**src/rtl/data_input_pkg.sv**
```systemverilog
// data_input_pkg: shared FSM state type, default I/O addresses and status-word layout.
package data_input_pkg;
  typedef enum logic [1:0] {WAIT_LOW, IDLE, ACK} state_e;
  localparam logic [9:0] ADDR_DATA_DEF = 10'd0;
  localparam logic [9:0] ADDR_STATUS_DEF = 10'd1;
  // Status word: count in [clog2(depth):0], then empty, then full.
  function automatic int status_empty_bit(input int depth);
    return $clog2(depth) + 1;
  endfunction
  function automatic int status_full_bit(input int depth);
    return $clog2(depth) + 2;
  endfunction
endpackage

```
**src/rtl/io_fifo.sv**
```systemverilog
// io_fifo: power-of-two circular buffer; callers guarantee no push when full or pop when empty.
module io_fifo #(
  parameter int DEPTH = 4,
  parameter int W = 32
) (
  input  logic                       clock,
  input  logic                       reset,
  input  logic                       push_i,
  input  logic                       pop_i,
  input  logic [W-1:0]               wdata_i,
  output logic [W-1:0]               rdata_o,
  output logic [$clog2(DEPTH):0]     count_o,
  output logic                       empty_o,
  output logic                       full_o
);
  localparam int AW = $clog2(DEPTH);
  localparam int CW = AW + 1;
  logic [W-1:0] mem_q [DEPTH];
  logic [AW-1:0] wr_q, rd_q;
  logic [CW-1:0] count_q;
  always_ff @(posedge clock)
    if (push_i) mem_q[wr_q] <= wdata_i;
  always_ff @(posedge clock or negedge reset)
    if (!reset) begin
      wr_q <= '0;
      rd_q <= '0;
      count_q <= '0;
    end else begin
      if (push_i) wr_q <= wr_q + 1'b1;
      if (pop_i) rd_q <= rd_q + 1'b1;
      count_q <= count_q + CW'(push_i) - CW'(pop_i);
    end
  assign rdata_o = mem_q[rd_q];
  assign count_o = count_q;
  assign empty_o = count_q == '0;
  assign full_o = count_q == CW'(DEPTH);
endmodule

```
**src/rtl/data_input.sv**
```systemverilog
// data_input: four-phase device capture into io_fifo, drained by processor I/O reads.
// Optional status word at ADDR_STATUS when DATA_INPUT_STATUS_EN is defined.
module data_input
  import data_input_pkg::*;
#(
  parameter int DEPTH = 4,
  parameter logic [9:0] ADDR_DATA = ADDR_DATA_DEF,
  parameter logic [9:0] ADDR_STATUS = ADDR_STATUS_DEF
) (
  input  logic        clock,
  input  logic        reset,
  input  logic [31:0] ext_data,
  input  logic        ext_req,
  output logic        ext_ack,
  input  logic        IO_RAMread,
  input  logic [9:0]  address,
  output logic [31:0] IO_RAMInput,
  output logic        inputWait
);
  localparam int CW = $clog2(DEPTH) + 1;
`ifdef DATA_INPUT_STATUS_EN
  localparam bit STATUS_EN = 1'b1;
`else
  localparam bit STATUS_EN = 1'b0;
`endif
  logic [1:0] sync_q, prime_q;
  logic req_s, push, pop, data_hit, status_hit, empty, full;
  state_e state_q, state_d;
  logic [31:0] head, status_word, rdata_d, rdata_q;
  logic [CW-1:0] count;
  assign req_s = sync_q[1];
  // prime_q masks the reset value of the synchronizer so a held-high request is not mistaken for a low.
  always_ff @(posedge clock or negedge reset)
    if (!reset) begin
      sync_q <= '0;
      prime_q <= '0;
      state_q <= WAIT_LOW;
      rdata_q <= '0;
    end else begin
      sync_q <= {sync_q[0], ext_req};
      prime_q <= {prime_q[0], 1'b1};
      state_q <= state_d;
      rdata_q <= rdata_d;
    end
  always_comb begin
    state_d = state_q;
    push = 1'b0;
    case (state_q)
      WAIT_LOW: if (prime_q[1] && !req_s) state_d = IDLE;
      IDLE: if (req_s && !full) begin
        push = 1'b1;
        state_d = ACK;
      end
      ACK: if (!req_s) state_d = IDLE;
      default: state_d = WAIT_LOW;
    endcase
  end
  assign ext_ack = state_q == ACK;
  assign data_hit = address == ADDR_DATA;
  assign status_hit = STATUS_EN && address == ADDR_STATUS;
  assign inputWait = IO_RAMread && data_hit && empty;
  assign pop = IO_RAMread && data_hit && !empty;
  assign status_word = 32'(count) | (32'(empty) << status_empty_bit(DEPTH))
                     | (32'(full) << status_full_bit(DEPTH));
  always_comb begin
    rdata_d = !IO_RAMread ? rdata_q : data_hit ? (empty ? rdata_q : head) : status_hit ? status_word : '0;
  end
  assign IO_RAMInput = rdata_q;
  io_fifo #(.DEPTH(DEPTH), .W(32)) u_fifo (
    .clock(clock),
    .reset(reset),
    .push_i(push),
    .pop_i(pop),
    .wdata_i(ext_data),
    .rdata_o(head),
    .count_o(count),
    .empty_o(empty),
    .full_o(full)
  );
endmodule

```
**config.mk**
```make
export PLATFORM = ihp-sg13g2
export DESIGN_NAME = data_input
export DESIGN_NICKNAME = d
export VERILOG_FILES = /design/src/rtl/data_input_pkg.sv /design/src/rtl/io_fifo.sv /design/src/rtl/data_input.sv
export SDC_FILE = /design/constraint.sdc
export NUM_CORES = 1
export LEC_CHECK = 0
export BUFFER_PORTS_ARGS = -buffer_cell sg13g2_buf_2
export CORE_MARGIN = 35
export CORE_UTILIZATION = 40
export CTS_CLUSTER_DIAMETER = 80
export DETAILED_ROUTE_END_ITERATION = 12
export PLACE_DENSITY = 0.61
export SYNTH_ARGS = -nofsm -noshare
export SYNTH_HDL_FRONTEND = slang
export SYNTH_SLANG_ARGS = --single-unit
```
**constraint.sdc**
```tcl
create_clock -name clock -period 3.6 [get_ports clock]
set_input_delay 0.54 -clock clock [delete_from_list [all_inputs] [get_ports clock]]
set_output_delay 0.54 -clock clock [all_outputs]
set_load 0.03 [all_outputs]
```
==> reports/qor.txt, run 1 <==
Status - finished, violations left
Failing checks - fanout limit
R2R setup slack - 1640 ps
Core ar. - 32700 um2
Fmax - 0.511 GHz
Switching pwr - 1.10 mW
Vias in the first global route - 4878
Warning count from the yosys run - 1
Fin util - 0.508
Via Count - 4269
Final hold violations - 0
Nets - 784
Dpl hpwl - 18100 um
Routed vias/inst - 5.70
Worst Path Max Fanout - 8
Power Total - 6.60 mW
Worst setup EP type - register
Synth Area per Inst - 28.7 um2
# IOs - 80
Flops & latches, synth - 173
CTS resizes - 0
Post-Layout Cell Count - 749
Worst EP arrival - 2200 ps
# diodes - 0
Drt initial violations - 171
GRT Overall Usage - 0.0495
Remaining DRCs - 0
Static Leak - 1120 nW
Die width - 254 um
Hold Path Class - reg2reg
Routed wl Metal3 - 11000 um
DRT Metal2 WL - 12900 um
DIE HEIGHT - 254 um
Kind of critical path - reg2reg
Die ar. - 64500 um2
Area Growth Syn to Fin - 22.5%
Initial Util - 0.415
Worst-Skew Late Latency - 380 ps
Tightest Pin Transition - 594 ps
GPL Wtd Cong - 0.530
Clock transition at the registers of the reported paths - 30 ps
Worst R2R Path Depth - 7
Max Cap Violations - 0
R2R Path End - u_fifo.mem_q[0][31]$_DFFE_PP_
Peak VDD IR - 3.89 mV
Inst Count DP - 687
TritonCTS Buffers - 49
Synth Cell Area - 13600 um2
CTS Buffer Depth - 3
Hold WS - 192 ps
Unrepaired setup endpoints after global routing - no
GRT overflow - 0
Worst slew margin - 0.763
Tmin final - 1960 ps
H-tree depth - 5
Clock sink count - 173
Post-CTS Hold Fix Bufs - 0
WP data required - 3840 ps
Total routed wirelength - 23900 um
Register area share after synthesis - 0.625
Worst Clk Skew - 21.0 ps
Std-Cell Rows - 47
TritonCTS clock tree - built
TNS Setup - 0 ps
Reg power frac - 0.586
Post-CTS setup buffers - 0
Power Dens Cells - 397 nW/um2
Initial antenna violation count - 0
WL Metal4 - 34 um
Maximum number of pins on one net before global-route repair - 17
Post-Syn Instances - 473
Clk pwr share - 0.296
Number of port buffers - 79
Tapcell Cnt - 0
Max-fanout violation count - 1
Fin crit share - 0.544
Slew Viols, Final - 0
Internal power - 5.50 mW
Crit path launch type - register
Final setup fails - 0
First-pass iteration count of the detailed router - 4
Worst Setup SP - sync_q[1]$_DFF_PN0_
Antenna viol nets, final - 0
Critical Path End - u_fifo.mem_q[0][31]$_DFFE_PP_
Root buf cell - buf_8
First-pass GRT wire length - 36500 um
Sw Share - 0.166
Comb pwr share - 0.119
Share of cells above drive strength 1 - 0.226
Distinct cell type count after synthesis - 34
WL per Instance - 32.0 um
RR Startpoint - sync_q[1]$_DFF_PN0_
-- placed cells by master, fill, tap and decap left out --
master    count
dfrbpq_1    173
nor4_2        2
nor2_2        1
mux2_1       97
mux4_1       32
and2_1        1
a22oi_1      32
tiehi       129
buf_1        39
xnor2_1       4
nor2_1        5
a21o_1        1
xor2_1        2
inv_4         1
nor2b_1       3
and4_1        1
buf_8        33
nand3_1       1
nand3b_1      2
a21oi_2       1
buf_2        80
nand2_1       3
o21ai_1       1
buf_16       16
inv_1        45
a221oi_1      1
nor3_2        1
or2_2         1
nor4_1        1
a21oi_1       2
nand4_1       3
nor3_1        2
nand2_2       1
mux2_2       32
-- worst min-delay path by stage --
| stage | from | endpoint | slack [ps] | depth (start not counted) |
|---|---|---|---|---|
| 6_report | sync_q[0]$_DFF_PN0_ | sync_q[1]$_DFF_PN0_ | 190 | 0 |
| 4_1_cts | prime_q[0]$_DFF_PN0_ | prime_q[1]$_DFF_PN0_ | 190 | 0 |
| 2_1_floorplan | prime_q[0]$_DFF_PN0_ | prime_q[1]$_DFF_PN0_ | 180 | 0 |
| 3_3_place_gp | prime_q[0]$_DFF_PN0_ | prime_q[1]$_DFF_PN0_ | 180 | 0 |
| 5_1_grt | sync_q[0]$_DFF_PN0_ | sync_q[1]$_DFF_PN0_ | 190 | 0 |
| 3_5_place_dp | sync_q[0]$_DFF_PN0_ | sync_q[1]$_DFF_PN0_ | 180 | 0 |
-- metrics by stage --
step	setup WS [ps]	area [um2]
floorplan	1920	14500
global placement	1550	15000
detailed placement	1490	15000
CTS	1590	16600
global route	1420	16600
finish	1640	16600
-- routing by layer --
layer   GRT usage  up-vias  part of all wire
Metal1          -     2311                 -
Metal2      0.117     1946              0.54
Metal3     0.0838       12              0.46
Metal4          0        0            0.0014
Metal5          0        -                 0
-- power groups by stage --
stage	Combinational [mW]	Sequential, mW	Clock [mW]
floorplan	0.707	3.78	0
global placement	0.760	3.87	0
detailed placement	0.778	3.90	0
CTS	0.791	3.87	1.98
global route	0.851	3.93	2.07
finish	0.782	3.86	1.95
-- synthesized netlist by cell type, drive strengths merged --
master | n | area [um2]
a21o | 1 | 12.7
a21oi | 3 | 32.7
a221oi | 1 | 14.5
a22oi | 32 | 347
and2 | 1 | 9.07
and4 | 1 | 14.5
buf | 33 | 464
dfrbpq | 173 | 8480
inv | 33 | 185
mux2 | 129 | 2400
mux4 | 32 | 1220
nand2 | 4 | 32.7
nand3 | 1 | 9.07
nand3b | 2 | 25.4
nand4 | 3 | 32.7
nor2 | 6 | 47.2
nor2b | 3 | 27.2
nor3 | 3 | 34.5
nor4 | 3 | 54.4
o21ai | 1 | 9.07
or2 | 1 | 10.9
tiehi | 1 | 7.26
xnor2 | 4 | 58.1
xor2 | 2 | 29.0
-- final cells by class --
type / instances / area, um2
fill: 1739 / 16100
tie: 129 / 936
clock buffer: 49 / 1500
sequential: 173 / 8480
clock inverter: 13 / 70.8
multi-input combinational: 233 / 4420
inverter: 33 / 185
timing repair buffer: 119 / 1010
-- state kept, by name (all words and copies together) (netlist names) --
name	cells
u_fifo.rd_q	2
u_fifo.wr_q	2
prime_q	2
state_q	2
u_fifo.count_o	3
IO_RAMInput	32
u_fifo.mem_q	128
sync_q	2
-- critical path: stages (launching register included) --
cell and delay, ps:
dfrbpq_1 210, nand3b_1 110, a21oi_2 210, inv_4 60, nor3_2 380, buf_1 330
buf_1 300, mux2_1 220
-- kinds of logic after synthesis --
kind of cell / synth area share
DFF: 0.625
muxes: 0.267
buffers and inverters: 0.0479
AOI/OAI and AO/OA: 0.0307
and+or+nand+nor: 0.0220
xor gates and xnor gates: 0.00643
other: 0.000536
Note: power is estimated with default switching activity, not from simulation.
==> run 2, diff against run 1 <==
PLACE_DENSITY = 0.63   (was 0.61)
clock period = 1.8 ns   (was 3.6 ns; I/O delays follow)
==> run 2 against run 1 <==
  * Total power up 100%
  * Die area unchanged
  * First-iteration DRC count down 1.8%
  * Worst hold slack worse by 76 ps
  * Combinational power up 100%
  * Sequential power up 100%
  * Sequential share of layout area down 0.46 points
  * Cell count up 1.6%
  * Critical path depth unchanged
  * Non-clock buffer count up 12
  * The run still ends with fanout limit unresolved
  * Design area up 0.92%
==> reports/qor.txt, run 2 (synthesized netlist as in run 1, its figures left out) <==
Status - finished, violations left (unchanged)
Failing checks - fanout limit (unchanged)
Maximum number of pins on one net before global-route repair - 17 (unchanged)
Hold Path Class - in2reg (was reg2reg)
First-pass iteration count of the detailed router - 4 (unchanged)
Nets - 796 (was 784)
TritonCTS clock tree - built (unchanged)
Final hold violations - 0 (unchanged)
Max Cap Violations - 0 (unchanged)
Tapcell Cnt - 0 (unchanged)
Final setup fails - 0 (unchanged)
Tmin final - 1480 ps (was 1960 ps)
Total routed wirelength - 24800 um (was 23900 um)
Die width - 254 um (unchanged)
Tightest Pin Transition - 336 ps (was 594 ps)
Worst EP arrival - 1730 ps (was 2200 ps)
GRT Overall Usage - 0.0510 (was 0.0495)
TNS Setup - 0 ps (unchanged)
Dpl hpwl - 18700 um (was 18100 um)
CTS Buffer Depth - 3 (unchanged)
GPL Wtd Cong - 0.522 (was 0.530)
Worst setup EP type - register (unchanged)
Routed wl Metal3 - 11400 um (was 11000 um)
Area Growth Syn to Fin - 23.6% (was 22.5%)
Fin crit share - 0.823 (was 0.544)
# IOs - 80 (unchanged)
Via Count - 4326 (was 4269)
Peak VDD IR - 5.74 mV (was 3.89 mV)
Clock sink count - 173 (unchanged)
Root buf cell - buf_8 (unchanged)
Reg with most FFs - u_fifo.mem_q (unchanged)
WL Metal4 - 95 um (was 34 um)
Die ar. - 64500 um2 (unchanged)
Crit-path leading delay family - buffers and inverters (unchanged)
DR top layer - Metal4 (unchanged)
Placed Area - 15200 um2 (was 15000 um2)
Number of port buffers - 79 (unchanged)
Largest register FFs - 128 (unchanged)
Vias in the first global route - 4839 (was 4878)
Crit path launch type - register (unchanged)
DIE HEIGHT - 254 um (unchanged)
Std-Cell Rows - 47 (unchanged)
Drt initial violations - 168 (was 171)
Clock transition at the registers of the reported paths - 30 ps (about the same)
H-tree depth - 5 (unchanged)
Worst slew margin - 0.866 (was 0.763)
Worst-Skew Late Latency - 370 ps (was 380 ps)
Core ar. - 32700 um2 (unchanged)
CP peak stage delay - 280 ps (was 380 ps)
Most frequent cells in the layout - 173 x dfrbpq_1, 129 x tiehi, 97 x mux2_1 (unchanged)
Most common cell after layout, fill and taps aside - dfrbpq_1 (unchanged)
Initial Util - 0.415 (unchanged)
Layout filler cell count - 1768 (was 1739)
DRT Metal2 WL - 13300 um (was 12900 um)
TritonCTS Buffers - 49 (unchanged)
# diodes - 0 (unchanged)
Antenna viol nets, final - 0 (unchanged)
Static Leak - 1110 nW (was 1120 nW)
Worst Path Max Fanout - 8 (unchanged)
WL per Instance - 32.6 um (was 32.0 um)
Fmax - 0.675 GHz (was 0.511 GHz)
CP max stage cell - nor3_2 (unchanged)
GRT overflow - 0 (unchanged)
Routed vias/inst - 5.68 (was 5.70)
Finished Cell Area - 16800 um2 (was 16600 um2)
CTS resizes - 0 (unchanged)
Max-fanout violation count - 1 (unchanged)
Kind of critical path - reg2reg (unchanged)
Slew Viols, Final - 0 (unchanged)
First-pass GRT wire length - 37200 um (was 36500 um)
CP cell instances - nor2_2 > a21oi_2 > inv_4 > nor3_2 > buf_2 > buf_8 > mux2_1 (was nand3b_1 > a21oi_2 > inv_4 > nor3_2 > buf_1 > buf_1 > mux2_1)
Remaining DRCs - 0 (unchanged)
Worst Clk Skew - 5.18 ps (was 21.0 ps)
Share of cells above drive strength 1 - 0.242 (was 0.226)
Buf/Inv on CP - 3 (unchanged)
Initial antenna violation count - 0 (unchanged)
Power Dens Cells - 791 nW/um2 (was 397 nW/um2)
WP data required - 2050 ps (was 3840 ps)
Unrepaired setup endpoints after global routing - no (unchanged)
run 2: cell types whose count changed in the layout (fill, tap and decap cells not counted):
| cell | before | now |
|---|---|---|
| buf_2 | 80 | 93 |
| buf_1 | 39 | 35 |
| buf_8 | 33 | 35 |
| dlygate4sd3_1 | 0 | 1 |
run 2: area by class of cell:
class | count | area (um2) | area share
sequential | 173 | 8480 | 0.506
tie | 129 | 936 | 0.0559
timing repair buffer | 131 | 1160 | 0.0693
clock inverter | 13 | 70.8 | 0.00422
inverter | 33 | 185 | 0.0110
multi-input combinational | 233 | 4420 | 0.264
clock buffer | 49 | 1500 | 0.0898
run 2: power breakdown:
part	internal [mW]	total (mW)	switching, mW
registers	7.21	7.74	0.532
logic	1.15	1.59	0.445
clock network	2.66	3.91	1.26
run 2: final timing paths:
kind / startpoint / to / slack, ps / cells past startpoint
min reg2reg: prime_q[0]$_DFF_PN0_ / prime_q[1]$_DFF_PN0_ / 190 / 0
min in group asynchronous: reset / IO_RAMInput[13]$_DFFE_PN0P_ / 160 / 1
max reg2reg: u_fifo.count_o[0]$_DFF_PN0_ / u_fifo.mem_q[0][1]$_DFFE_PP_ / 320 / 7
min: ext_data[29] / u_fifo.mem_q[3][29]$_DFFE_PP_ / 120 / 2
max: u_fifo.count_o[0]$_DFF_PN0_ / u_fifo.mem_q[0][1]$_DFFE_PP_ / 320 / 7
max in group asynchronous: reset / IO_RAMInput[26]$_DFFE_PN0P_ / 1170 / 3
run 2: metal layers:
metal | vias up | global-route usage
Metal5 | - | 0
Metal4 | 0 | 0
Metal3 | 15 | 0.0873
Metal2 | 1976 | 0.120
Metal1 | 2335 | -
run 2: stage by stage:
| step | utilization | worst slack (ps) | hold slack, ps | total power [mW] | instances |
|---|---|---|---|---|---|
| 2_1_floorplan | - | 640 | 184 | 8.98 | 601 |
| 3_3_place_gp | 0.464 | 304 | 185 | 9.27 | 698 |
| 3_5_place_dp | 0.464 | 301 | 187 | 9.37 | 698 |
| 4_1_cts | 0.513 | 283 | 88.6 | 13.3 | 761 |
| 5_1_grt | 0.513 | 171 | 80.6 | 13.7 | 761 |
| 6_report | 0.513 | 319 | 116 | 13.2 | 761 |
run 2: timing repair:
item,4_1_cts,5_1_grt
setup buffers,0,0
endpoints found under the setup margin,0,0
hold endpoints to repair,1,0
hold buffers,1,0
==> run 3, diff against run 2 <==
clock period = 1.2 ns   (was 1.8 ns; I/O delays follow)
==> run 3 against run 2 <==
  * The flow finishes with violations (fanout limit, setup timing)
  * Worst setup slack lost 320 ps
  * Design area grew 6.0%
  * Sequential cell count is the same
  * First-iteration DRC count grew 37%
  * Core utilization grew 3.1 points
  * Die area is the same
  * Maximum frequency grew 23%
  * Sequential power grew 50%
  * Largest cell class unchanged
==> reports/qor.txt, run 3 (synthesized netlist as in run 1, its figures left out) <==
Status - finished, violations left (unchanged)
Failing checks - fanout limit, setup timing (was fanout limit)
Most common cell after layout, fill and taps aside - dfrbpq_1 (unchanged)
Area Growth Syn to Fin - 31.0% (was 23.6%)
Number of port buffers - 79 (unchanged)
# IOs - 80 (unchanged)
Std-Cell Rows - 47 (unchanged)
Worst EP arrival - 1450 ps (was 1730 ps)
First-pass iteration count of the detailed router - 4 (unchanged)
Tmin final - 1200 ps (was 1480 ps)
Dpl hpwl - 18600 um (was 18700 um)
Tapcell Cnt - 0 (unchanged)
Max-fanout violation count - 1 (unchanged)
Share of cells above drive strength 1 - 0.280 (was 0.242)
Nets - 838 (was 796)
Via Count - 4504 (was 4326)
Final hold violations - 0 (unchanged)
Drt initial violations - 230 (was 168)
RR Startpoint - state_q[1]$_DFFE_PN0P_ (was u_fifo.count_o[0]$_DFF_PN0_)
Static Leak - 1090 nW (was 1110 nW)
GPL Wtd Cong - 0.522 (about the same)
R2R Path End - u_fifo.mem_q[0][31]$_DFFE_PP_ (was u_fifo.mem_q[0][1]$_DFFE_PP_)
Worst Path Max Fanout - 8 (unchanged)
Total routed wirelength - 24800 um (about the same)
Die width - 254 um (unchanged)
Hold WS - 25.9 ps (was 116 ps)
Worst Clk Skew - 4.81 ps (was 5.18 ps)
First-pass GRT wire length - 36500 um (was 37200 um)
H-tree depth - 5 (unchanged)
Remaining DRCs - 0 (unchanged)
Peak VDD IR - 13.5 mV (was 5.74 mV)
Hold Path Class - in2reg (unchanged)
Clock transition at the registers of the reported paths - 30 ps (about the same)
# diodes - 0 (unchanged)
Largest register FFs - 128 (unchanged)
R2R setup slack - -1 ps (was 320 ps)
Power Total - 20.0 mW (was 13.2 mW)
Worst R2R Path Depth - 8 (was 7)
GRT overflow - 0 (unchanged)
DIE HEIGHT - 254 um (unchanged)
Power Dens Cells - 1130 nW/um2 (was 791 nW/um2)
Maximum number of pins on one net before global-route repair - 17 (unchanged)
TritonCTS clock tree - built (unchanged)
WL per Instance - 30.9 um (was 32.6 um)
Tightest Pin Transition - 256 ps (was 336 ps)
Clock sink count - 173 (unchanged)
Crit path launch type - register (unchanged)
Slew Viols, Final - 0 (unchanged)
Fin crit share - 1.00 (was 0.823)
CTS Buffer Depth - 3 (unchanged)
Setup WS post-layout - -1.09 ps (was 319 ps)
Most frequent cells in the layout - 171 x dfrbpq_1, 129 x tiehi, 97 x mux2_1 (was 173 x dfrbpq_1, 129 x tiehi, 97 x mux2_1)
Routed vias/inst - 5.61 (was 5.68)
Kind of critical path - reg2reg (unchanged)
Vias in the first global route - 4977 (was 4839)
Pre-CTS setup slack - -97.9 ps (was 301 ps)
TritonCTS Buffers - 49 (unchanged)
Fin util - 0.544 (was 0.513)
Worst slew margin - 0.898 (was 0.866)
Die ar. - 64500 um2 (unchanged)
Final setup fails - 1 (was 0)
Core ar. - 32700 um2 (unchanged)
Unrepaired setup endpoints after global routing - yes (was no)
Fmax - 0.833 GHz (was 0.675 GHz)
Root buf cell - buf_8 (unchanged)
WP data required - 1450 ps (was 2050 ps)
Max Cap Violations - 0 (unchanged)
Initial antenna violation count - 0 (unchanged)
Worst-Skew Late Latency - 370 ps (about the same)
Worst Setup SP - state_q[1]$_DFFE_PN0P_ (was u_fifo.count_o[0]$_DFF_PN0_)
Initial Util - 0.415 (unchanged)
Antenna viol nets, final - 0 (unchanged)
Worst setup EP type - register (unchanged)
Reg with most FFs - u_fifo.mem_q (unchanged)
Critical Path End - u_fifo.mem_q[0][31]$_DFFE_PP_ (was u_fifo.mem_q[0][1]$_DFFE_PP_)
Layout filler cell count - 1654 (was 1768)
GRT Overall Usage - 0.0497 (was 0.0510)
-- run 3: cell types whose count changed in the layout (fill, tap and decap cells not counted) --
cell / change
buf_8: +20
buf_4: +12
dlygate4sd3_1: +9
buf_16: +5
buf_1: -4
dfrbpq_1: -2
dfrbpq_2: +2
nor2b_1: -1
nor2b_2: +1
nor3_1: -1
nor3_2: +1
-- run 3: final cells by class --
class,count,area [um2],area share
inverter,33,185,0.0104
sequential,173,8480,0.477
tie,129,936,0.0527
multi-input combinational,233,4430,0.250
clock buffer,49,1500,0.0847
timing repair buffer,173,2150,0.121
clock inverter,13,70.8,0.00398
-- run 3: timing repair --
action	CTS	global route
resized for setup	4	26
endpoints found under the setup margin	44	103
pin swaps	0	4
setup buffers	3	15
endpoints found under the hold margin	8	5
hold buffers	7	3
-- run 3: critical path, cell delays in order (launching register included) --
cell      delay (ps)
dfrbpq_1         170
nand3b_1         110
a21oi_2          110
buf_2            110
inv_4             30
nor3_2           150
buf_8            150
buf_8             90
mux2_1           150
-- run 3: stage by stage --
step                setup TNS [ps]  instances  area [um2]
global route                 -1350        803       17800
global placement             -2090        714       15600
detailed placement           -2980        714       15600
finish                       -1.09        803       17800
CTS                              0        785       17300
floorplan                        0        601       14500
-- run 3: worst min path at each step --
stage | startpoint | endpoint | slack (ps) | cells after the start
after detailed placement | sync_q[0]$_DFF_PN0_ | sync_q[1]$_DFF_PN0_ | 190 | 0
after floorplan | prime_q[0]$_DFF_PN0_ | prime_q[1]$_DFF_PN0_ | 180 | 0
after global placement | prime_q[0]$_DFF_PN0_ | prime_q[1]$_DFF_PN0_ | 180 | 0
after CTS | ext_data[24] | u_fifo.mem_q[3][24]$_DFFE_PP_ | 0.2 | 2
final | ext_data[11] | u_fifo.mem_q[0][11]$_DFFE_PP_ | 30 | 2
after global routing | ext_data[14] | u_fifo.mem_q[3][14]$_DFFE_PP_ | 2 | 2
-- run 3: per-layer routing --
metal	vias up	track usage	wire, um
Metal4	0	0	230
Metal2	2045	0.119	13600
Metal5	-	0	0
Metal3	35	0.0831	11000
Metal1	2424	-	-
-- run 3: where the power goes --
| group | internal, mW | switching (mW) |
|---|---|---|
| registers | 10.8 | 0.775 |
| clock network | 3.98 | 1.85 |
| logic | 1.89 | 0.725 |
| total | 16.7 | 3.35 |
